### src/rtl/vloadblock.sv
// vloadblock: load-side bank reader for the four interleaved data-memory banks.
// Returns one aligned, sign/zero-extended scalar word, or a vector load as a
// sequence of up-to-4-element beats, behind a valid/ready output handshake.
// Optional feature macro: VLOAD_STRIDE_EN (strided vector loads with
// per-beat bank-conflict splitting). Undefined: unit stride only.
module vloadblock #(
   parameter int PC_ADDR_BITS = 32,
   parameter int DATAMEM_BITS = 12
) (
   input  logic                      clk,
   input  logic                      nrst,
   input  logic                      req_valid,
   output logic                      req_ready,
   input  logic                      req_vec,
   input  logic [PC_ADDR_BITS-1:0]   req_addr,
   input  logic [1:0]                req_load_select,
   input  logic                      req_unsigned,
   input  logic [5:0]                req_vl,
   input  logic [PC_ADDR_BITS-1:0]   req_stride,
   output logic [3:0]                bank_rd_en,
   output logic [DATAMEM_BITS-3:0]   bank_addr_0,
   output logic [DATAMEM_BITS-3:0]   bank_addr_1,
   output logic [DATAMEM_BITS-3:0]   bank_addr_2,
   output logic [DATAMEM_BITS-3:0]   bank_addr_3,
   input  logic [31:0]               bank_rdata_0,
   input  logic [31:0]               bank_rdata_1,
   input  logic [31:0]               bank_rdata_2,
   input  logic [31:0]               bank_rdata_3,
   output logic                      out_valid,
   input  logic                      out_ready,
   output logic [31:0]               out_data_0,
   output logic [31:0]               out_data_1,
   output logic [31:0]               out_data_2,
   output logic [31:0]               out_data_3,
   output logic [3:0]                out_mask,
   output logic                      out_last,
   output logic                      out_err
);

   localparam int RW = DATAMEM_BITS - 2;

   typedef enum logic [1:0] {S_IDLE, S_ISSUE, S_WAIT, S_PRESENT} state_t;

   state_t r_state, w_next;

   // request context held for the whole load
   logic                    r_vec;
   logic [1:0]              r_sel;
   logic                    r_uns;
   logic [1:0]              r_off;
   logic [DATAMEM_BITS-1:0] r_word;     // word address of the next unissued element
   logic [5:0]              r_remain;   // elements not yet issued
`ifdef VLOAD_STRIDE_EN
   logic [DATAMEM_BITS-1:0] r_stride;
`endif

   // current beat: bank controls and lane-to-bank routing
   logic [3:0]              r_rd_en;
   logic [3:0][RW-1:0]      r_row;
   logic [3:0][1:0]         r_lbank;
   logic [2:0]              r_cnt;

   // presented result
   logic [3:0][31:0]        r_data;
   logic [3:0]              r_mask;
   logic                    r_last;
   logic                    r_err;

   // request decode
   logic [DATAMEM_BITS-1:0] w_req_word;
   logic                    w_sc_err;
   logic                    w_vl0;

   // beat planner
   logic [DATAMEM_BITS-1:0] w_pl_word;
   logic [5:0]              w_pl_remain;
   logic [DATAMEM_BITS-1:0] w_pl_stride;
   logic [3:0]              w_pl_en;
   logic [3:0][RW-1:0]      w_pl_row;
   logic [3:0][1:0]         w_pl_lbank;
   logic [2:0]              w_pl_cnt;
   logic [DATAMEM_BITS-1:0] w_pl_wd;
   logic                    w_pl_take;
   logic [DATAMEM_BITS-1:0] w_pl_next;
   logic [5:0]              w_pl_left;

   // read-data routing
   logic [3:0][31:0]        w_rdata;
   logic [3:0][31:0]        w_lane;
   logic [31:0]             w_src;
   logic [31:0]             w_sh;
   logic [3:0]              w_cmask;

   logic                    w_unused;

   assign w_req_word = req_addr[DATAMEM_BITS+1:2];
   assign w_vl0      = req_vec && (req_vl == 6'd0);
   assign w_sc_err   = !req_vec && ((req_load_select == 2'd3) ||
                                    ((req_load_select == 2'd1) && req_addr[0]) ||
                                    ((req_load_select == 2'd2) && (req_addr[1:0] != 2'd0)));

   // Planner sees the live request in IDLE and the saved cursor otherwise.
   // A scalar load is planned as a one-element beat at its word.
   assign w_pl_word   = (r_state == S_IDLE) ? w_req_word : r_word;
   assign w_pl_remain = (r_state == S_IDLE) ? (req_vec ? req_vl : 6'd1) : r_remain;
`ifdef VLOAD_STRIDE_EN
   assign w_pl_stride = (r_state == S_IDLE) ? req_stride[DATAMEM_BITS-1:0] : r_stride;
`else
   assign w_pl_stride = {{(DATAMEM_BITS-1){1'b0}}, 1'b1};
`endif

   // Plan one beat: take up to four consecutive elements, stopping early
   // (strided build) at the first one whose bank is already claimed.
   always_comb begin
      w_pl_en    = '0;
      w_pl_row   = '0;
      w_pl_lbank = '0;
      w_pl_cnt   = '0;
      w_pl_wd    = w_pl_word;
      w_pl_take  = 1'b1;
      for (int j = 0; j < 4; j++) begin
         if (j >= int'(w_pl_remain)) w_pl_take = 1'b0;
`ifdef VLOAD_STRIDE_EN
         if (w_pl_en[w_pl_wd[1:0]]) w_pl_take = 1'b0;
`endif
         if (w_pl_take) begin
            w_pl_en[w_pl_wd[1:0]]  = 1'b1;
            w_pl_row[w_pl_wd[1:0]] = w_pl_wd[DATAMEM_BITS-1:2];
            w_pl_lbank[j]          = w_pl_wd[1:0];
            w_pl_cnt               = w_pl_cnt + 3'd1;
            w_pl_wd                = w_pl_wd + w_pl_stride;
         end
      end
      w_pl_next = w_pl_wd;
      w_pl_left = w_pl_remain - {3'b000, w_pl_cnt};
   end

   assign w_rdata = {bank_rdata_3, bank_rdata_2, bank_rdata_1, bank_rdata_0};
   assign w_src   = w_rdata[r_lbank[0]];
   assign w_sh    = w_src >> {r_off, 3'b000};

   // Route bank data to lanes; scalar lane 0 gets byte/half extraction.
   always_comb begin
      w_lane = '0;
      for (int j = 0; j < 4; j++) begin
         if (j < int'(r_cnt)) w_lane[j] = w_rdata[r_lbank[j]];
      end
      if (!r_vec) begin
         case (r_sel)
            2'd0:    w_lane[0] = {{24{!r_uns && w_sh[7]}}, w_sh[7:0]};
            2'd1:    w_lane[0] = {{16{!r_uns && w_sh[15]}}, w_sh[15:0]};
            default: w_lane[0] = w_src;
         endcase
      end
      case (r_cnt)
         3'd0:    w_cmask = 4'b0000;
         3'd1:    w_cmask = 4'b0001;
         3'd2:    w_cmask = 4'b0011;
         3'd3:    w_cmask = 4'b0111;
         default: w_cmask = 4'b1111;
      endcase
   end

   // FSM state register
   always_ff @(posedge clk or negedge nrst) begin
      if (!nrst) r_state <= S_IDLE;
      else       r_state <= w_next;
   end

   // FSM next state and handshake outputs
   always_comb begin
      w_next    = r_state;
      req_ready = 1'b0;
      out_valid = 1'b0;
      case (r_state)
         S_IDLE: begin
            req_ready = 1'b1;
            if (req_valid) w_next = (w_sc_err || w_vl0) ? S_PRESENT : S_ISSUE;
         end
         S_ISSUE: w_next = S_WAIT;
         S_WAIT:  w_next = S_PRESENT;
         S_PRESENT: begin
            out_valid = 1'b1;
            if (out_ready) w_next = (r_remain != 6'd0) ? S_ISSUE : S_IDLE;
         end
         default: w_next = S_IDLE;
      endcase
   end

   // Datapath: latch request, arm bank reads, capture data, advance beats
   always_ff @(posedge clk or negedge nrst) begin
      if (!nrst) begin
         r_vec    <= 1'b0;
         r_sel    <= '0;
         r_uns    <= 1'b0;
         r_off    <= '0;
         r_word   <= '0;
         r_remain <= '0;
`ifdef VLOAD_STRIDE_EN
         r_stride <= '0;
`endif
         r_rd_en  <= '0;
         r_row    <= '0;
         r_lbank  <= '0;
         r_cnt    <= '0;
         r_data   <= '0;
         r_mask   <= '0;
         r_last   <= 1'b0;
         r_err    <= 1'b0;
      end else begin
         case (r_state)
            S_IDLE: begin
               if (req_valid) begin
                  r_vec <= req_vec;
                  r_sel <= req_load_select;
                  r_uns <= req_unsigned;
                  r_off <= req_addr[1:0];
`ifdef VLOAD_STRIDE_EN
                  r_stride <= req_stride[DATAMEM_BITS-1:0];
`endif
                  if (w_sc_err || w_vl0) begin
                     // no bank access; result is ready next cycle
                     r_rd_en  <= '0;
                     r_remain <= '0;
                     r_data   <= '0;
                     r_mask   <= {3'b000, w_sc_err};
                     r_last   <= 1'b1;
                     r_err    <= w_sc_err;
                  end else begin
                     r_rd_en  <= w_pl_en;
                     r_row    <= w_pl_row;
                     r_lbank  <= w_pl_lbank;
                     r_cnt    <= w_pl_cnt;
                     r_word   <= w_pl_next;
                     r_remain <= w_pl_left;
                  end
               end
            end
            S_ISSUE: r_rd_en <= '0;
            S_WAIT: begin
               r_data <= w_lane;
               r_mask <= w_cmask;
               r_last <= (r_remain == 6'd0);
               r_err  <= 1'b0;
            end
            S_PRESENT: begin
               if (out_ready && (r_remain != 6'd0)) begin
                  r_rd_en  <= w_pl_en;
                  r_row    <= w_pl_row;
                  r_lbank  <= w_pl_lbank;
                  r_cnt    <= w_pl_cnt;
                  r_word   <= w_pl_next;
                  r_remain <= w_pl_left;
               end
            end
            default: ;
         endcase
      end
   end

   assign bank_rd_en  = r_rd_en;
   assign bank_addr_0 = r_row[0];
   assign bank_addr_1 = r_row[1];
   assign bank_addr_2 = r_row[2];
   assign bank_addr_3 = r_row[3];
   assign out_data_0  = r_data[0];
   assign out_data_1  = r_data[1];
   assign out_data_2  = r_data[2];
   assign out_data_3  = r_data[3];
   assign out_mask    = r_mask;
   assign out_last    = r_last;
   assign out_err     = r_err;

   // address bits above the memory and (unit-stride build) the stride are ignored
   assign w_unused = ^{req_addr[PC_ADDR_BITS-1:DATAMEM_BITS+2], req_stride};

endmodule

### config.mk
export PLATFORM = asap7
export DESIGN_NAME = vloadblock
export DESIGN_NICKNAME = d
export VERILOG_FILES = /design/src/rtl/vloadblock.sv
export SDC_FILE = /design/constraint.sdc
export NUM_CORES = 1
export LEC_CHECK = 0
export CORE_ASPECT_RATIO = 0.8
export CORE_UTILIZATION = 45
export CORNER = WC
export DETAILED_ROUTE_END_ITERATION = 7
export DONT_BUFFER_PORTS = 1
export HOLD_SLACK_MARGIN = 10.0
export SYNTH_ARGS = -nofsm -noshare
export SYNTH_HDL_FRONTEND = slang
export SYNTH_SLANG_ARGS = --single-unit
### constraint.sdc
# times in ps, capacitances in fF
create_clock -name clk -period 1123 [get_ports clk]
set_clock_uncertainty 15 [all_clocks]
set_input_delay 336.9 -clock clk [delete_from_list [all_inputs] [get_ports clk]]
set_output_delay 336.9 -clock clk [all_outputs]
set_load 2 [all_outputs]
### asap7_excerpts/config.mk
# Some lines of asap7/config.mk
# A value set with ?= is a default, which the design's own settings replace.
export DONT_USE_CELLS          = *x1p*_ASAP7* *xp*_ASAP7*
export DONT_USE_CELLS          += SDF* ICG*
export MIN_ROUTING_LAYER       ?= M2
export MIN_CLK_ROUTING_LAYER   ?= M4
export MAX_ROUTING_LAYER       ?= M7
### asap7_excerpts/tech.lef
# Some lines of asap7/lef/asap7_tech_1x_201209.lef
LAYER M1
  TYPE ROUTING ;
  DIRECTION VERTICAL ;
  PITCH 0.036 ;
  WIDTH 0.018 ;
END M1
LAYER M2
  TYPE ROUTING ;
  DIRECTION HORIZONTAL ;
  WIDTH 0.018 ;
  PITCH 0.045 0.036 ;
END M2
LAYER M3
  TYPE ROUTING ;
  DIRECTION VERTICAL ;
  PITCH 0.036 ;
  WIDTH 0.018 ;
END M3
LAYER M4
  TYPE ROUTING ;
  DIRECTION HORIZONTAL ;
  PITCH 0.048 ;
  WIDTH 0.024 ;
END M4
LAYER M5
  TYPE ROUTING ;
  DIRECTION VERTICAL ;
  PITCH 0.048 ;
  WIDTH 0.024 ;
END M5
LAYER M6
  TYPE ROUTING ;
  DIRECTION HORIZONTAL ;
  PITCH 0.064 ;
  WIDTH 0.032 ;
END M6
LAYER M7
  TYPE ROUTING ;
  DIRECTION VERTICAL ;
  PITCH 0.064 ;
  WIDTH 0.032 ;
  TYPE ROUTING ;
  DIRECTION VERTICAL ;
END M7
# Some lines of asap7/lef/asap7sc7p5t_28_R_1x_220121a.lef
SITE asap7sc7p5t
  CLASS CORE ;
  SIZE 0.054 BY 0.270 ;
END asap7sc7p5t
### asap7_excerpts/setRC.tcl
# Some lines of asap7/setRC.tcl
# Resistance in kohm and capacitance in fF, per um of wire. Final timing uses extracted values instead.
set_layer_rc -layer M2 -resistance 4.62311E-02 -capacitance 1.84542E-01
set_layer_rc -layer M3 -resistance 3.63251E-02 -capacitance 1.53955E-01
set_layer_rc -layer M4 -resistance 2.03083E-02 -capacitance 1.89434E-01
set_layer_rc -layer M5 -resistance 1.93005E-02 -capacitance 1.71593E-01
set_layer_rc -layer M6 -resistance 1.18619E-02 -capacitance 1.76146E-01
set_layer_rc -layer M7 -resistance 1.25311E-02 -capacitance 1.47030E-01
set_wire_rc -signal -resistance 3.23151E-02 -capacitance 1.73323E-01
set_wire_rc -clock -resistance 5.13971E-02 -capacitance 1.44549E-01
### asap7_excerpts/cells.lib
/* Excerpt of the cell library that the flow read, with its values unchanged. Cells: for some kinds
   of gate, the type with the most total area after synthesis of run 1. It also covers part of the
   worst setup path after layout of run 1. Delay tables are given for some arcs of that path. Where
   several tables fit an arc's edges, the slowest sets its delay; tables that set no delay on this
   path are left out. All files have the units and conditions of the first. Other cells, attributes
   and tables are omitted. */
/* asap7/lib/NLDM/asap7sc7p5t_AO_RVT_SS_nldm_211120.lib.gz */
library (asap7sc7p5t_AO_RVT_SS_nldm_211120) {
  delay_model : table_lookup;
  capacitive_load_unit (1,ff);
  leakage_power_unit : "1pW";
  time_unit : "1ps";
  voltage_unit : "1V";
  input_threshold_pct_fall : 50;
  input_threshold_pct_rise : 50;
  nom_temperature : 100;
  nom_voltage : 0.63;
  output_threshold_pct_fall : 50;
  output_threshold_pct_rise : 50;
  slew_lower_threshold_pct_fall : 10;
  slew_lower_threshold_pct_rise : 10;
  slew_upper_threshold_pct_fall : 90;
  slew_upper_threshold_pct_rise : 90;
  operating_conditions (PVT_0P63V_100C) {
    process : 1;
    temperature : 100;
    voltage : 0.63;
  }
  lu_table_template (delay_template_7x7_x1) {
    variable_1 : input_net_transition;
    variable_2 : total_output_net_capacitance;
  }
  cell (AO21x2_ASAP7_75t_R) {
    area : 0.10206;
    pin (Y) {
      direction : output;
      function : "(A1 * A2) + (B)";
      max_capacitance : 92.16;
      timing () {
        related_pin : "A2";
        timing_sense : positive_unate;
        timing_type : combinational;
        cell_rise (delay_template_7x7_x1) {
          index_1 ("5, 10, 20, 40, 80, 160, 320");
          index_2 ("1.44, 2.88, 5.76, 11.52, 23.04, 46.08, 92.16");
          values ( \
            "29.2561, 35.0156, 45.091, 63.985, 101.076, 174.937, 322.461", \
            "30.8623, 36.6639, 46.7387, 65.6354, 102.738, 176.552, 324.034", \
            "34.1196, 39.844, 49.9204, 68.8349, 105.937, 179.806, 327.33", \
            "40.4318, 46.1308, 56.1774, 75.0412, 112.165, 186.048, 333.577", \
            "50.1129, 56.0026, 66.2054, 85.094, 122.195, 196.065, 343.613", \
            "63.6053, 69.4848, 80.0407, 98.9546, 136.114, 209.82, 357.257", \
            "81.7048, 88.4968, 99.2418, 118.255, 155.463, 229.616, 377.345" \
          );
        }
      }
    }
    pin (A1) {
      direction : input;
      capacitance : 0.514953;
    }
    pin (A2) {
      direction : input;
      capacitance : 0.529686;
    }
    pin (B) {
      direction : input;
      capacitance : 0.530288;
    }
  }
}
/* asap7/lib/NLDM/asap7sc7p5t_INVBUF_RVT_SS_nldm_220122.lib.gz */
library (asap7sc7p5t_INVBUF_RVT_SS_nldm_211120) {
  lu_table_template (delay_template_7x7_x1) {
    variable_1 : input_net_transition;
    variable_2 : total_output_net_capacitance;
  }
  cell (BUFx2_ASAP7_75t_R) {
    area : 0.0729;
    pin (Y) {
      direction : output;
      function : "A";
      max_capacitance : 92.16;
      timing () {
        related_pin : "A";
        timing_sense : positive_unate;
        timing_type : combinational;
        cell_rise (delay_template_7x7_x1) {
          index_1 ("5, 10, 20, 40, 80, 160, 320");
          index_2 ("1.44, 2.88, 5.76, 11.52, 23.04, 46.08, 92.16");
          values ( \
            "24.4071, 29.7048, 39.3654, 58.0474, 95.0163, 168.819, 316.285", \
            "26.3042, 31.6256, 41.1868, 59.9505, 96.839, 170.67, 318.201", \
            "29.897, 35.1704, 44.8399, 63.53, 100.531, 174.337, 321.807", \
            "36.702, 41.9959, 51.6744, 70.2806, 107.291, 181.112, 328.579", \
            "46.8935, 52.3365, 62.1418, 80.8792, 117.768, 191.583, 339.081", \
            "60.9308, 66.7068, 76.5867, 95.437, 132.318, 205.994, 353.48", \
            "79.8397, 86.3696, 96.8407, 115.442, 152.355, 226.391, 373.977" \
          );
        }
      }
    }
    pin (A) {
      direction : input;
      capacitance : 0.5065;
    }
  }
  cell (INVx1_ASAP7_75t_R) {
    area : 0.04374;
    leakage_power () {
      value : 707.158;
    }
    pin (Y) {
      direction : output;
      function : "!A";
      max_capacitance : 46.08;
    }
    pin (A) {
      direction : input;
      capacitance : 0.578766;
    }
  }
}
/* asap7/lib/NLDM/asap7sc7p5t_OA_RVT_SS_nldm_211120.lib.gz */
library (asap7sc7p5t_OA_RVT_SS_nldm_211120) {
  cell (OA211x2_ASAP7_75t_R) {
    area : 0.11664;
    leakage_power () {
      value : 2244.72;
    }
    pin (Y) {
      direction : output;
      function : "(A1 * B * C) + (A2 * B * C)";
      max_capacitance : 92.16;
    }
    pin (A1) {
      direction : input;
      capacitance : 0.452518;
    }
    pin (A2) {
      direction : input;
      capacitance : 0.481403;
    }
    pin (B) {
      direction : input;
      capacitance : 0.364942;
    }
    pin (C) {
      direction : input;
      capacitance : 0.375156;
    }
  }
}
/* asap7/lib/NLDM/asap7sc7p5t_SEQ_RVT_SS_nldm_220123.lib */
library (asap7sc7p5t_SEQ_RVT_SS_nldm_220123) {
  cell (DFFASRHQNx1_ASAP7_75t_R) {
    area : 0.37908;
    leakage_power () {
      value : 4004.39;
    }
    pin (QN) {
      direction : output;
      function : "IQN";
      max_capacitance : 46.08;
    }
    pin (CLK) {
      direction : input;
      capacitance : 0.433982;
    }
    pin (D) {
      direction : input;
      capacitance : 0.527811;
    }
    pin (RESETN) {
      direction : input;
      capacitance : 0.704025;
    }
    pin (SETN) {
      direction : input;
      capacitance : 1.02641;
    }
    ff (IQN,IQNN) {
      clear : "!SETN";
      clocked_on : "CLK";
      next_state : "!D";
      preset : "!RESETN";
    }
  }
}
/* asap7/lib/NLDM/asap7sc7p5t_SIMPLE_RVT_SS_nldm_211120.lib.gz */
library (asap7sc7p5t_SIMPLE_RVT_SS_nldm_211120) {
  lu_table_template (delay_template_7x7_x1) {
    variable_1 : input_net_transition;
    variable_2 : total_output_net_capacitance;
  }
  cell (NAND2x1_ASAP7_75t_R) {
    area : 0.08748;
    leakage_power () {
      value : 1019.9;
    }
    pin (Y) {
      direction : output;
      function : "(!A) + (!B)";
      max_capacitance : 46.08;
    }
    pin (A) {
      direction : input;
      capacitance : 0.924899;
    }
    pin (B) {
      direction : input;
      capacitance : 0.924444;
    }
  }
  cell (XNOR2x1_ASAP7_75t_R) {
    area : 0.17496;
    pin (Y) {
      direction : output;
      function : "(A * B) + (!A * !B)";
      max_capacitance : 46.08;
      timing () {
        related_pin : "B";
        timing_sense : positive_unate;
        timing_type : combinational;
        when : "A";
        cell_rise (delay_template_7x7_x1) {
          index_1 ("5, 10, 20, 40, 80, 160, 320");
          index_2 ("0.72, 1.44, 2.88, 5.76, 11.52, 23.04, 46.08");
          values ( \
            "27.8404, 31.0826, 36.6567, 46.559, 65.3336, 102.284, 175.972", \
            "29.1746, 32.4205, 38.011, 47.9249, 66.7036, 103.682, 177.37", \
            "31.7014, 34.9456, 40.5336, 50.4616, 69.2539, 106.236, 179.924", \
            "36.5161, 39.725, 45.3417, 55.3445, 74.032, 111.18, 184.709", \
            "44.2024, 47.5741, 53.3591, 63.5841, 82.5014, 119.483, 193.185", \
            "55.515, 59.0825, 65.1423, 75.5109, 94.629, 131.97, 205.54", \
            "71.4965, 75.5286, 82.0283, 92.8316, 112.211, 149.469, 223.86" \
          );
        }
      }
      timing () {
        related_pin : "B";
        timing_sense : negative_unate;
        timing_type : combinational;
        when : "!A";
        cell_rise (delay_template_7x7_x1) {
          index_1 ("5, 10, 20, 40, 80, 160, 320");
          index_2 ("0.72, 1.44, 2.88, 5.76, 11.52, 23.04, 46.08");
          values ( \
            "14.7388, 19.4558, 28.696, 46.9936, 83.4656, 156.255, 301.836", \
            "16.0648, 20.7886, 30.0846, 48.3892, 84.8596, 157.716, 303.252", \
            "18.6137, 23.3377, 32.6307, 50.9485, 87.4187, 160.209, 305.742", \
            "22.6811, 28.1263, 37.6479, 56.0862, 92.6473, 165.381, 310.882", \
            "28.1517, 34.8393, 46.4189, 66.2079, 102.768, 175.481, 321.024", \
            "35.5473, 43.8451, 58.4673, 82.4853, 123.197, 195.044, 341.561", \
            "45.4114, 56.3098, 74.9241, 105.14, 154.272, 236.759, 383.023" \
          );
        }
      }
    }
    pin (A) {
      direction : input;
      capacitance : 1.3931;
    }
    pin (B) {
      direction : input;
      capacitance : 1.40192;
    }
  }
}
* Yosys cells after proc, flatten, opt, wreduce, memory -nomap -nowiden
Cells that the tools add are included.
** Word-level totals
- Flip-flop bits (word level) :: 215
- Output and inout bits :: 180
- Input bits :: 206
- Logic and storage cells :: 208
** Cells by class
- Reductions and logical operators :: 32
- Bitwise logic cells :: 4
- Magnitude comparators :: 20
- Equality and inequality tests :: 15
- Add/subtract/negate cells :: 8
- Shift-type cells :: 1
- Mux-type cells :: 104
** Operators with widths (count)
- $mux 32 :: 9
- $mux 40 :: 7
- $bmux 32 s2 :: 4
- $mux 128 :: 2
- $pmux 128 s2 :: 1
- $bwmux 40 :: 3
- $mux 12 :: 8
- $demux 10 s2 :: 4
- $pmux 40 s2 :: 1
- $pmux 32 s2 :: 1
- $add 12x1->12 const B :: 4
- $and 40x40->40 :: 1
- $mux 10 :: 4
- $mux 4 :: 9
- $shr 32x5->16 :: 1
- $mux 6 :: 5
- $lt 2x3->1 const B :: 8
- $mux 8 :: 3
- $pmux 12 s2 :: 1
- $mux 3 :: 6
- $mux 1 :: 16
- $pmux 4 s4 :: 1
- $pmux 8 s2 :: 1
- $mux 2 :: 7
- 33 further kinds :: 77

* Depth between registers and ports, before layout
Gate-level depths: netlist of run 1.
- Depth after elaboration :: 17
- Mapped depth :: 15
- Gate-level depth less buffers :: 13

* Least setup slack after synthesis of run 1
Ideal clock, no wire load.
- Kind :: input to register
- Start point :: input req_vec
- End point :: register r_row, in the netlist bank_addr_2[9]
- Stages :: 14
- Setup time :: 34.1 ps
- Setup slack :: 30.9 ps
- Data arrival time :: 1043.0 ps
- Cells stage by stage :: BUFx3 > AND4x1 > OR4x1 > OR3x1 > OA211x2 > BUFx6f > XNOR2x1 > XOR2x2 > AND4x2 > OA211x2 > AND3x1 > XNOR2x1 > AO221x1 > OA21x2
** Between the ends
- Cells in the longest elaborated chain, start to end :: 17
- Elaborated cells between the ends (all ways) :: 47
- Those cells by class :: 2 x add/sub; 10 x order compare; 1 x eq/ne; 26 x mux; 8 x reduce/logical
** RTL lines
- start: declaration :: line 14 : input logic req_vec,
- $mux 6 (2 in a row) :: line 105 : assign w_pl_remain = (r_state == S_IDLE) ? (req_vec ? req_vl : 6'd1) : r_remain;
- $ge 1x6->1 :: line 122 : if (j >= int'(w_pl_remain)) w_pl_take = 1'b0;
- $mux 12 / $mux 1 (equally long branches) :: line 126, 122
- $add 12x1->12, or another cell as far along :: line 131 : w_pl_wd = w_pl_wd + w_pl_stride;
- $mux 12 / $logic_and 1x1->1 (equally long branches) :: line 126, 128
- $add 12x1->12, or another cell as far along :: line 131
- $mux 12, or another cell as far along :: line 126 : if (w_pl_take) begin
- $lt 2x3->1 (not written as such), or another cell as far along :: line 128 : w_pl_row[w_pl_wd[1:0]] = w_pl_wd[DATAMEM_BITS-1:2];
- $logic_and 1x1->1 (not written as such), or another cell as far along :: line 128
- $mux 10 (not written as such) / $bwmux 40 (equally long branches) :: line 128
- $demux 10 s2 / $mux 40 (equally long branches) :: line 128, 126
- $bwmux 40 :: line 128
- $mux 40 :: line 126
- $mux 40 :: line 221 : if (w_sc_err || w_vl0) begin
- $mux 40 :: line 213 : if (req_valid) begin
- $pmux 40 s2 :: line 211 : case (r_state)
- end signal: assignment :: line 231 : r_row <= w_pl_row;
- end signal: assignment :: line 249 : r_row <= w_pl_row;
- end: declaration :: line 59 : logic [3:0][RW-1:0] r_row;
Several ways; a longest one is shown, not always the timed one. The select of a mux whose other input is x is not followed.
A chain may end at the register's enable or synchronous reset.

* Final worst setup path of run 1
- Start point :: register r_state[1]
- End point :: register r_word[10]
** Between the ends
- Cells in the longest elaborated chain, start to end :: 13
- Elaborated cells between the ends (all ways) :: 29
- Those cells by class :: 4 x add/sub; 4 x order compare; 4 x eq/ne; 14 x mux; 3 x reduce/logical
** RTL lines
- start: declaration :: line 44 : state_t r_state, w_next;
- start signal: assignment :: line 167 : else r_state <= w_next;
- $logic_not 2->1 :: line 104, 105, 211
- $mux 12 / $mux 6 (equally long branches) :: line 104, 105
- $add 12x1->12 / $ge 1x6->1 (equally long branches) :: line 131, 122
- $mux 12 / $mux 1 (equally long branches) :: line 126, 122
- $add 12x1->12 / $mux 1 (equally long branches) :: line 131, 122
- $mux 12 :: line 126
- $add 12x1->12 :: line 131
- $mux 12 :: line 126
- $add 12x1->12 :: line 131
- $mux 12 :: line 126
- $mux 12 :: line 221
- $mux 12 :: line 213
- $pmux 12 s2 :: line 211
- end signal: assignment :: line 234 : r_word <= w_pl_next;
- end signal: assignment :: line 252 : r_word <= w_pl_next;
- end: declaration :: line 51 : logic [DATAMEM_BITS-1:0] r_word;
Several ways; a longest one is shown, not always the timed one. The select of a mux whose other input is x is not followed.

* The excerpt's cells in the synthesized netlist of run 1
** Cells by type
- DFFASRHQNx1 :: count 215, total area 81.502 um^2
- OA211x2 :: count 247, total area 28.810 um^2
- NAND2x1 :: count 245, total area 21.433 um^2
- INVx1 :: count 397, total area 17.365 um^2
- BUFx2 :: count 173, total area 12.612 um^2
- XNOR2x1 :: count 4, total area 0.700 um^2
- AO21x2 :: count 1, total area 0.102 um^2
- types not in the excerpt (36) :: count 815, total area 89.171 um^2
- total :: count 2097, total area 251.695 um^2

* Cell delays on the worst setup path of the routed design of run 1
With extracted wires. A load is pins plus wire; the timer also models wire resistance, so a delay can differ from the table's value at that load.
** Launch
- Kind :: register to register
- Launch clock arrival :: 122.8 ps
** Arc by arc
- DFFASRHQNx1 :: pins CLK->QN, transitions rise->rise, wire delay to the input 0.0 ps, input slew 22.1 ps, load capacitance 13.92 fF, cell delay 178.1 ps, output arrival 301.0 ps
- BUFx2 :: pins A->Y, transitions rise->rise, wire delay to the input 3.6 ps, input slew 222.0 ps, load capacitance 10.17 fF, cell delay 97.5 ps, output arrival 402.1 ps
- AOI211x1 :: pins A2->Y, transitions rise->fall, wire delay to the input 3.1 ps, input slew 85.5 ps, load capacitance 2.14 fF, cell delay 59.9 ps, output arrival 465.0 ps
- OR2x2 :: pins B->Y, transitions fall->fall, wire delay to the input 0.2 ps, input slew 68.3 ps, load capacitance 9.00 fF, cell delay 72.6 ps, output arrival 537.9 ps
- OA211x2 :: pins B->Y, transitions fall->fall, wire delay to the input 2.7 ps, input slew 60.8 ps, load capacitance 6.85 fF, cell delay 91.3 ps, output arrival 631.9 ps
- XNOR2x1 :: pins B->Y, transitions fall->rise, wire delay to the input 0.7 ps, input slew 53.1 ps, load capacitance 3.81 fF, cell delay 46.5 ps, output arrival 679.0 ps
- BUFx2 :: pins A->Y, transitions rise->rise, wire delay to the input 0.5 ps, input slew 70.1 ps, load capacitance 4.83 fF, cell delay 56.1 ps, output arrival 735.6 ps
- AND3x1 :: pins A->Y, transitions rise->rise, wire delay to the input 0.2 ps, input slew 42.6 ps, load capacitance 0.65 fF, cell delay 42.3 ps, output arrival 778.1 ps
- AO21x1 :: pins B->Y, transitions rise->rise, wire delay to the input 0.0 ps, input slew 20.0 ps, load capacitance 3.96 fF, cell delay 46.1 ps, output arrival 824.3 ps
- XNOR2x2 :: pins B->Y, transitions rise->rise, wire delay to the input 0.4 ps, input slew 64.5 ps, load capacitance 5.38 fF, cell delay 65.4 ps, output arrival 890.1 ps
- AND5x2 :: pins E->Y, transitions rise->rise, wire delay to the input 0.5 ps, input slew 48.2 ps, load capacitance 3.70 fF, cell delay 74.9 ps, output arrival 965.5 ps
- AO21x2 :: pins A2->Y, transitions rise->rise, wire delay to the input 0.7 ps, input slew 41.9 ps, load capacitance 1.51 fF, cell delay 41.1 ps, output arrival 1007.3 ps
- XNOR2x1 :: pins B->Y, transitions rise->rise, wire delay to the input 0.1 ps, input slew 19.6 ps, load capacitance 0.83 fF, cell delay 32.1 ps, output arrival 1039.5 ps
- OA21x2 :: pins A2->Y, transitions rise->rise, wire delay to the input 0.1 ps, input slew 28.6 ps, load capacitance 0.74 fF, cell delay 34.3 ps, output arrival 1073.9 ps
** At the end point
- Data arrival time :: 1074.0 ps
- Data required time :: 1195.2 ps
- Setup slack :: 121.2 ps

==> impl_metrics.py, run 1 <==
metrics = {
    "yosys": {
        "yosysSeqAreaShare_pct": 32.4,
        "synth_common_cells": "397 x INVx1, 247 x OA211x2, 245 x NAND2x1, 215 x DFFASRHQNx1, 173 x BUFx2",
        "synth_area_per_cell_um2": 0.120,
        "ys.flop_type": "DFFASRHQNx1",
        "ys_ff_latch": 215,
        "synth.top_cell.area_share_pct": 32.4,
        "netlist_area_um2": 252,
        "synthArstFlopShare_pct": 100,
        "synth_cell_types": 43,
        "syn_inst": 2097,
        "synth.most_common_cell": "INVx1",
        "ys.warnings.count": 1,
        "synthTopCellsByArea": "DFFASRHQNx1 32%, OA211x2 11%, NAND2x1 8.5%, INVx1 6.9%, AO21x1 5.7%",
        "yosysTopAreaCell": "DFFASRHQNx1",
    },
    "clock_network": {
        "clockBufferDepth": 3,
        "cts_tree": "built",
        "cts_resized": 0,
        "clk_latency_ps": 123,
        "numCtsBuffers": 15,
        "htreeDepth": 1,
        "cts-root-buf": "BUFx8",
        "cts_setup_buffers": 0,
        "cts_sinks": 215,
        "cts_hold_buf": 0,
        "path_clk_slew_ps": 23,
    },
    "place": {
        "dpl.cell_count": 2364,
        "port_buffers": 0,
        "place_area_um2": 256,
        "gp_congestion": 0.623,
        "place_hpwl_mm": 5.67,
    },
    "final_layout": {
        "final_cells": 2392,
        "design_area_um2": 263,
        "n_fill_cell": 3001,
        "drive_above_1_share_pct": 27.6,
        "nets": 2393,
        "regArea_um2": 81.5,
        "area_delta_synth_final_pct": 4.37,
        "multiInputGateArea_um2": 139,
        "diodes": 0,
    },
    "global_route": {
        "grt_pass1_vias": 18100,
        "grt_usage_pct": 14.1,
        "grt_overflow": 0,
        "grt_pass1_wl_mm": 11.4,
        "grt_max_degree": 216,
    },
    "sta": {
        "setup-violations-final": 0,
        "fin_tns_setup_ps": 0,
        "slew_viol_final": 0,
        "rsz0062_at_grt": "false",
        "hold_ws_ps": 67.6,
        "hold_viol": 0,
        "timing.final.crit_share_pct": 89.2,
        "clock.fmax_mhz": 998,
        "min_period_ps": 1002,
        "tightest_slew_ps": 285,
        "maxSlewHeadroom_pct": 11.0,
    },
    "die": {
        "die_w_um": 28.4,
        "io_pins": 386,
        "std_cell_rows": 78,
        "initial_core_util_pct": 45.3,
        "core_um2": 556,
        "die_h_um": 23.2,
        "die_area_um2": 658,
    },
    "drt": {
        "routedWlPerCell_um": 3.38,
        "wl_m4_mm": 1.39,
        "detail-route-antenna-nets": 0,
        "num_vias": 21300,
        "drt_iter0_markers": 710,
        "wl_m3_mm": 3.36,
        "drc": 0,
        "dr.pass1.iters": 5,
        "via_per_inst": 8.91,
        "wirelength_mm": 8.08,
        "wl_m2_mm": 2.87,
    },
    "min_path": {
        "hold_path_depth": 1,
        "hold_class": "reg -> reg",
    },
    "critical_path": {
        "required_ps": 1195,
        "start_kind": "register",
        "worstRegToRegCells": 13,
        "worstPathArrival_ps": 1074,
        "crit_type": "reg -> reg",
        "crit_fanout": 16,
        "end_kind": "register",
    },
    "pwr": {
        "peakVddDrop_v": 0.00180,
        "power_density_nw_per_um2": 5940,
        "power.leakage_nw": 2370,
    },
    "run_status": {
        "outcome": "finished, final reports clean",
    },
    "run": {
        "max_cap_viol_count": 0,
    },
}
[where the power goes]
part	total [mW]	internal [mW]	leakage, nW	switching, mW
Sequential	0.342	0.288	492	0.0538
Clock	0.142	0.0740	113	0.0680
Combinational	1.08	0.477	1760	0.598
Total	1.56	0.839	2370	0.719
[final cells by class]
class,count,share of cell area (%)
multi-input cells,1302,52.9
flip-flops and latches,215,31.0
inverters,397,6.64
tie cells,215,3.58
well taps,196,2.18
clock buffers,21,1.92
repair buffers,41,1.62
clock inverters,5,0.167
[cell usage in the layout (no fill, tap or decap), types with 56 or more instances in the layout]
cell type,count
INVx1,393
OA211x2,247
NAND2x1,245
DFFASRHQNx1,215
TIEHIx1,215
AO21x1,160
OA21x2,89
NOR2x1,72
OA33x2,64
AND2x2,62
OAI21x1,56
[cell families (layout without fill, tap and decap cells)]
group | after synthesis | after routing | share of synthesized area [%]
xor+xnor | 37 | 37 | 2.38
compound gates | 758 | 758 | 34.7
flops | 215 | 215 | 32.4
buf+inv | 579 | 464 | 12.4
simple gates | 506 | 506 | 18.0
other cells | 1 | 215 | 0.0174
fa+ha+maj | 1 | 1 | 0.0521
[worst max-delay path, stage by stage, from the launching register on]
cell	delay (ps)
DFFASRHQNx1	178
BUFx2	98
AOI211x1	60
OR2x2	73
OA211x2	91
XNOR2x1	46
BUFx2	56
AND3x1	42
AO21x1	46
XNOR2x2	65
AND5x2	75
AO21x2	41
XNOR2x1	32
OA21x2	34
[registers in the layout (all words and copies together), names as in the netlist, 2 cells and up]
register,flops
r_word,12
out_data_1,32
bank_addr_2,10
r_lbank,8
bank_addr_1,10
r_remain,6
out_data_2,32
r_state,2
out_mask,4
bank_addr_3,10
r_cnt,3
bank_addr_0,10
bank_rd_en,4
r_sel,2
out_data_3,32
r_off,2
out_data_0,32
[worst paths after layout]
check | endpoint | slack, ps | startpoint
max | r_word[10] | 121 | r_state[1]
min | out_data_3[3] | 68 | out_data_3[3]
max reg2reg | r_word[10] | 121 | r_state[1]
min reg2reg | out_data_3[3] | 68 | out_data_3[3]
max in group asynchronous | out_data_2[11] | 784 | nrst
min in group asynchronous | r_remain[2] | 169 | nrst
[layer usage]
metal / share of wire, % / track usage (%)
M7: 0 / 0
M2: 36 / 33.7
M5: 5.7 / 4.17
M6: 0.012 / 0
M4: 17 / 7.47
M3: 42 / 24.7
[metrics by stage]
stage	utilization (%)	power, mW	worst slack [ps]
after floorplan	-	1.27	30.9
after global placement	46.1	1.39	59.5
after detailed placement	46.1	1.40	54.7
after CTS	47.1	1.55	139
after global routing	47.2	1.61	99.8
final	47.2	1.56	121
(Power assumes the default switching activity.)
==> run 2: changes to the inputs <==
Settings changed: CELL_PAD_IN_SITES_DETAIL_PLACEMENT from default to 1, CELL_PAD_IN_SITES_GLOBAL_PLACEMENT from default to 1, PLACE_DENSITY_LB_ADDON from default to 0.1.
==> impl_metrics.py, run 2 (synthesis results as in run 1) <==
metrics = {
    "min_path": {
        "hold_class": "reg -> reg",
        "hp-start": "out_data_3[17]",
    },
    "drt": {
        "routedWlPerCell_um": 3.53,
        "num_vias": 21600,
        "dr.pass1.iters": 5,
        "drc": 0,
        "wirelength_mm": 8.43,
        "drt_iter0_markers": 752,
        "via_per_inst": 9.03,
        "detail-route-antenna-nets": 0,
    },
    "global_route": {
        "grt_pass1_wl_mm": 12.0,
        "grt_max_degree": 216,
        "grt_pass1_vias": 18700,
        "grt_overflow": 0,
        "grt_usage_pct": 14.8,
    },
    "clock_network": {
        "cts-root-buf": "BUFx8",
        "cts_hold_buf": 0,
        "clk_latency_ps": 119,
        "cts_resized": 0,
        "cts_sinks": 215,
        "htreeDepth": 1,
        "clockBufferDepth": 3,
        "numCtsBuffers": 15,
        "path_clk_slew_ps": 23,
        "cts_tree": "built",
        "cts_setup_buffers": 0,
    },
    "sta": {
        "rsz0062_at_grt": "false",
        "min_period_ps": 995,
        "hold_viol": 0,
        "setup-violations-final": 0,
        "timing.final.crit_share_pct": 88.6,
        "clock.fmax_mhz": 1010,
        "slew_viol_final": 0,
        "maxSlewHeadroom_pct": 5.13,
        "fin_tns_setup_ps": 0,
        "tightest_slew_ps": 304,
    },
    "pwr": {
        "p_comb_share_pct": 69.1,
        "p_sw_share_pct": 46.3,
        "p_int_mw": 0.841,
        "peakVddDrop_v": 0.00197,
        "p_switching_mw": 0.729,
        "pwr-share-seq_pct": 21.5,
        "power_density_nw_per_um2": 5990,
        "power.leakage_nw": 2370,
        "power_frac_clock_pct": 9.4,
    },
    "critical_path": {
        "start_kind": "register",
        "regToRegStartpoint": "r_state[1]",
        "end_kind": "register",
        "slowest_delay_ps": 163,
        "path_cells": "BUFx2 -> NAND3x1 -> OAI21x1 -> AND2x2 -> OA211x2 -> XNOR2x1 -> XOR2x2 -> BUFx2 -> AND3x1 -> AND5x2 -> AO21x2 -> XNOR2x1 -> OA21x2",
        "required_ps": 1191,
        "crit_fanout": 15,
        "worstPathArrival_ps": 1063,
        "crit_path_top_delay_cell": "DFFASRHQNx1",
        "cp-startpoint": "r_state[1]",
        "cpLargestDelayFamily": "simple AND/OR/NAND/NOR gates",
        "cp.buffers_inverters": 2,
        "crit_type": "reg -> reg",
    },
    "final_layout": {
        "nets": 2391,
        "mostFrequentLayoutCell": "INVx1",
        "multiInputGateArea_um2": 139,
        "final_cells": 2389,
        "regArea_um2": 81.5,
        "drive_above_1_share_pct": 27.5,
        "diodes": 0,
        "area_delta_synth_final_pct": 4.34,
        "most-common-layout-cells": "393 x INVx1, 247 x OA211x2, 245 x NAND2x1",
        "n_fill_cell": 3813,
    },
    "die": {
        "die_h_um": 23.2,
        "die_w_um": 28.4,
        "core_um2": 556,
        "std_cell_rows": 78,
        "initial_core_util_pct": 45.3,
        "io_pins": 386,
        "die_area_um2": 658,
    },
    "run_status": {
        "outcome": "finished, final reports clean",
    },
    "place": {
        "dpl.cell_count": 2363,
        "port_buffers": 0,
        "place_hpwl_mm": 5.95,
        "gp_congestion": 0.607,
    },
    "run": {
        "max_cap_viol_count": 0,
    },
}
[run 2: changes by cell type in the layout (fill, tap and decap cells not counted), sizes merged]
| cell | delta |
|---|---|
| BUF | -3 |
| CKINVDC | +1 |
| INV | -1 |
[run 2: final timing paths]
kind,cells after the start,end,slack (ps)
worst max-delay path,13,r_word[10],128
worst min-delay path,1,out_data_3[17],67
worst max register to register,13,r_word[10],128
max in group asynchronous,1,out_data_1[10],760
min in group asynchronous,0,bank_rd_en[1],173
worst min register to register,1,out_data_3[17],67
[run 2: per-stage QoR]
step	hold slack (ps)	cell area (um^2)	total power, mW	worst slack, ps	util, %
global placement	67.5	256	1.40	51.4	46.1
finish	67.2	263	1.57	128	47.2
floorplan	64.5	261	1.27	30.9	-
CTS	67.4	262	1.56	148	47.1
detailed placement	67.6	256	1.41	49.0	46.1
global route	70.7	263	1.63	104	47.2
[run 2: area by class of cell]
class,count,share of cell area (%)
clock buffers,20,1.99
inverters,397,6.64
multi-input cells,1302,52.9
clock inverters,5,0.261
well taps,196,2.18
repair buffers,39,1.43
flip-flops and latches,215,31.0
tie cells,215,3.58
[run 2: power by group through the flow]
stage	Sequential (mW)	Combinational [mW]	Clock [mW]
detailed placement	0.341	1.07	0
global route	0.343	1.13	0.154
CTS	0.338	1.07	0.149
floorplan	0.328	0.945	0
finish	0.338	1.09	0.148
global placement	0.340	1.06	0
[run 2: routing by layer]
metal  wire length (um)  GRT usage [%]
M2                 3190           36.8
M3                 3580           26.4
M4                 1190           5.52
M5                  460           4.34
M6                    6          0.113
M7                    0              0
==> run 3: changes to the inputs <==
Settings changed: CORE_ASPECT_RATIO 0.8 to 0.75, REMOVE_ABC_BUFFERS from default to 1.
==> impl_metrics.py, run 3 (synthesis results as in run 1) <==
metrics = {
    "run_status": {
        "outcome": "finished, final reports clean",
    },
    "place": {
        "post-place-ws_ps": 51.8,
        "port_buffers": 0,
        "gp_congestion": 0.629,
        "place_hpwl_mm": 5.69,
    },
    "min_path": {
        "hold_class": "reg -> reg",
    },
    "critical_path": {
        "crit_path_top_delay_cell": "DFFASRHQNx1",
        "worstRegToRegCells": 13,
        "start_kind": "register",
        "regToRegStartpoint": "r_state[0]",
        "worstPathArrival_ps": 1073,
        "reg2reg_to": "r_word[10]",
        "slowest_delay_ps": 172,
        "required_ps": 1192,
        "end_kind": "register",
        "path_cells": "BUFx2 -> AOI211x1 -> OR2x2 -> OA211x2 -> XNOR2x1 -> BUFx2 -> AND3x1 -> AO21x1 -> XNOR2x2 -> AND5x2 -> AO21x2 -> XNOR2x1 -> OA21x2",
        "crit_type": "reg -> reg",
        "r2r_slack_ps": 118,
        "crit_fanout": 20,
        "cp-startpoint": "r_state[0]",
        "endpoint": "r_word[10]",
    },
    "drt": {
        "dr.pass1.iters": 5,
        "wl_m2_mm": 3.09,
        "wl_m3_mm": 3.57,
        "detail-route-antenna-nets": 0,
        "routedWlPerCell_um": 3.45,
        "num_vias": 21600,
        "wl_m4_mm": 1.20,
        "wirelength_mm": 8.25,
        "via_per_inst": 9.02,
        "drt_iter0_markers": 572,
        "drc": 0,
    },
    "run": {
        "max_cap_viol_count": 0,
    },
    "final_layout": {
        "mostFrequentLayoutCell": "INVx1",
        "most-common-layout-cells": "393 x INVx1, 247 x OA211x2, 245 x NAND2x1",
        "diodes": 0,
        "nets": 2401,
        "area_delta_synth_final_pct": 4.54,
        "drive_above_1_share_pct": 27.8,
    },
    "sta": {
        "hold_viol": 0,
        "min_period_ps": 1005,
        "rsz0062_at_grt": "false",
        "clock.fmax_mhz": 995,
        "timing.final.crit_share_pct": 89.5,
        "tightest_slew_ps": 267,
        "maxSlewHeadroom_pct": 16.7,
        "fin_ws_ps": 118,
        "fin_tns_setup_ps": 0,
        "slew_viol_final": 0,
        "setup-violations-final": 0,
    },
    "global_route": {
        "grt_pass1_wl_mm": 11.8,
        "grt_overflow": 0,
        "grt_usage_pct": 14.3,
        "grt_pass1_vias": 18700,
        "grt_max_degree": 216,
    },
    "clock_network": {
        "htreeDepth": 1,
        "cts_resized": 0,
        "cts_tree": "built",
        "clockBufferDepth": 3,
        "cts-root-buf": "BUFx8",
        "cts_setup_buffers": 0,
        "cts_sinks": 215,
        "cts_hold_buf": 0,
        "path_clk_slew_ps": 22,
        "numCtsBuffers": 15,
        "clk_latency_ps": 119,
    },
    "die": {
        "core_um2": 552,
        "initial_core_util_pct": 45.6,
        "die_w_um": 29.3,
        "die_area_um2": 659,
        "io_pins": 386,
        "die_h_um": 22.5,
        "std_cell_rows": 75,
    },
    "pwr": {
        "power_density_nw_per_um2": 5960,
        "power.leakage_nw": 2380,
        "peakVddDrop_v": 0.00240,
    },
}
## run 3: cell count changes in the layout (fill, tap and decap cells not counted), sizes merged
cell     change
BUF         +11
CKINVDC      -1
## run 3: worst min path at each step
stage,startpoint,to,slack (ps),cells after the start
finish,out_data_3[5],out_data_3[5],67,1
CTS,out_data_3[5],out_data_3[5],68,1
floorplan,out_data_3[10],out_data_3[10],65,1
detailed placement,out_data_3[29],out_data_3[29],69,1
global placement,out_data_3[17],out_data_3[17],68,1
global route,out_data_3[5],out_data_3[5],71,1
## run 3: area by class of cell
class                   instances  area [um^2]
multi-input cells            1302          139
well taps                     188         5.48
repair buffers                 49         4.68
tie cells                     215         9.40
inverters                     397         17.4
fillers                      3856          289
clock inverters                 4        0.321
clock buffers                  21         5.38
flip-flops and latches        215         81.5
## run 3: power by group
group / internal (mW) / switching, mW
clock network: 0.0790 / 0.0683
logic: 0.477 / 0.596
registers: 0.288 / 0.0572
## run 3: worst max-delay path: cells and delay by family, from the launching register on
kind | cells | cell delay (ps)
AOI/OAI and AO/OA | 5 | 271
xor gates and xnor gates | 3 | 147
buffers and inverters | 2 | 167
DFF | 1 | 172
and+or+nand+nor | 3 | 189
## run 3: layer usage
layer / global-route usage (%) / vias to the layer above / part of all wire, %
M7: 0 / - / 0
M6: 0 / 0 / 0
M5: 3.72 / 0 / 4.8
M4: 6.41 / 329 / 15
M3: 25.9 / 1846 / 43
M2: 34.8 / 12200 / 37
M1: - / 7214 / -
## run 3: stage by stage
step | utilization, % | cells | power [mW] | hold slack, ps | instance area [um^2]
finish | 47.6 | 2391 | 1.57 | 67.5 | 263
global route | 47.6 | 2391 | 1.62 | 70.6 | 263
CTS | 47.5 | 2389 | 1.56 | 68.4 | 262
detailed placement | 46.5 | 2364 | 1.41 | 68.7 | 257
global placement | 46.5 | 2364 | 1.39 | 67.8 | 257
floorplan | - | 2129 | 1.26 | 64.9 | 247
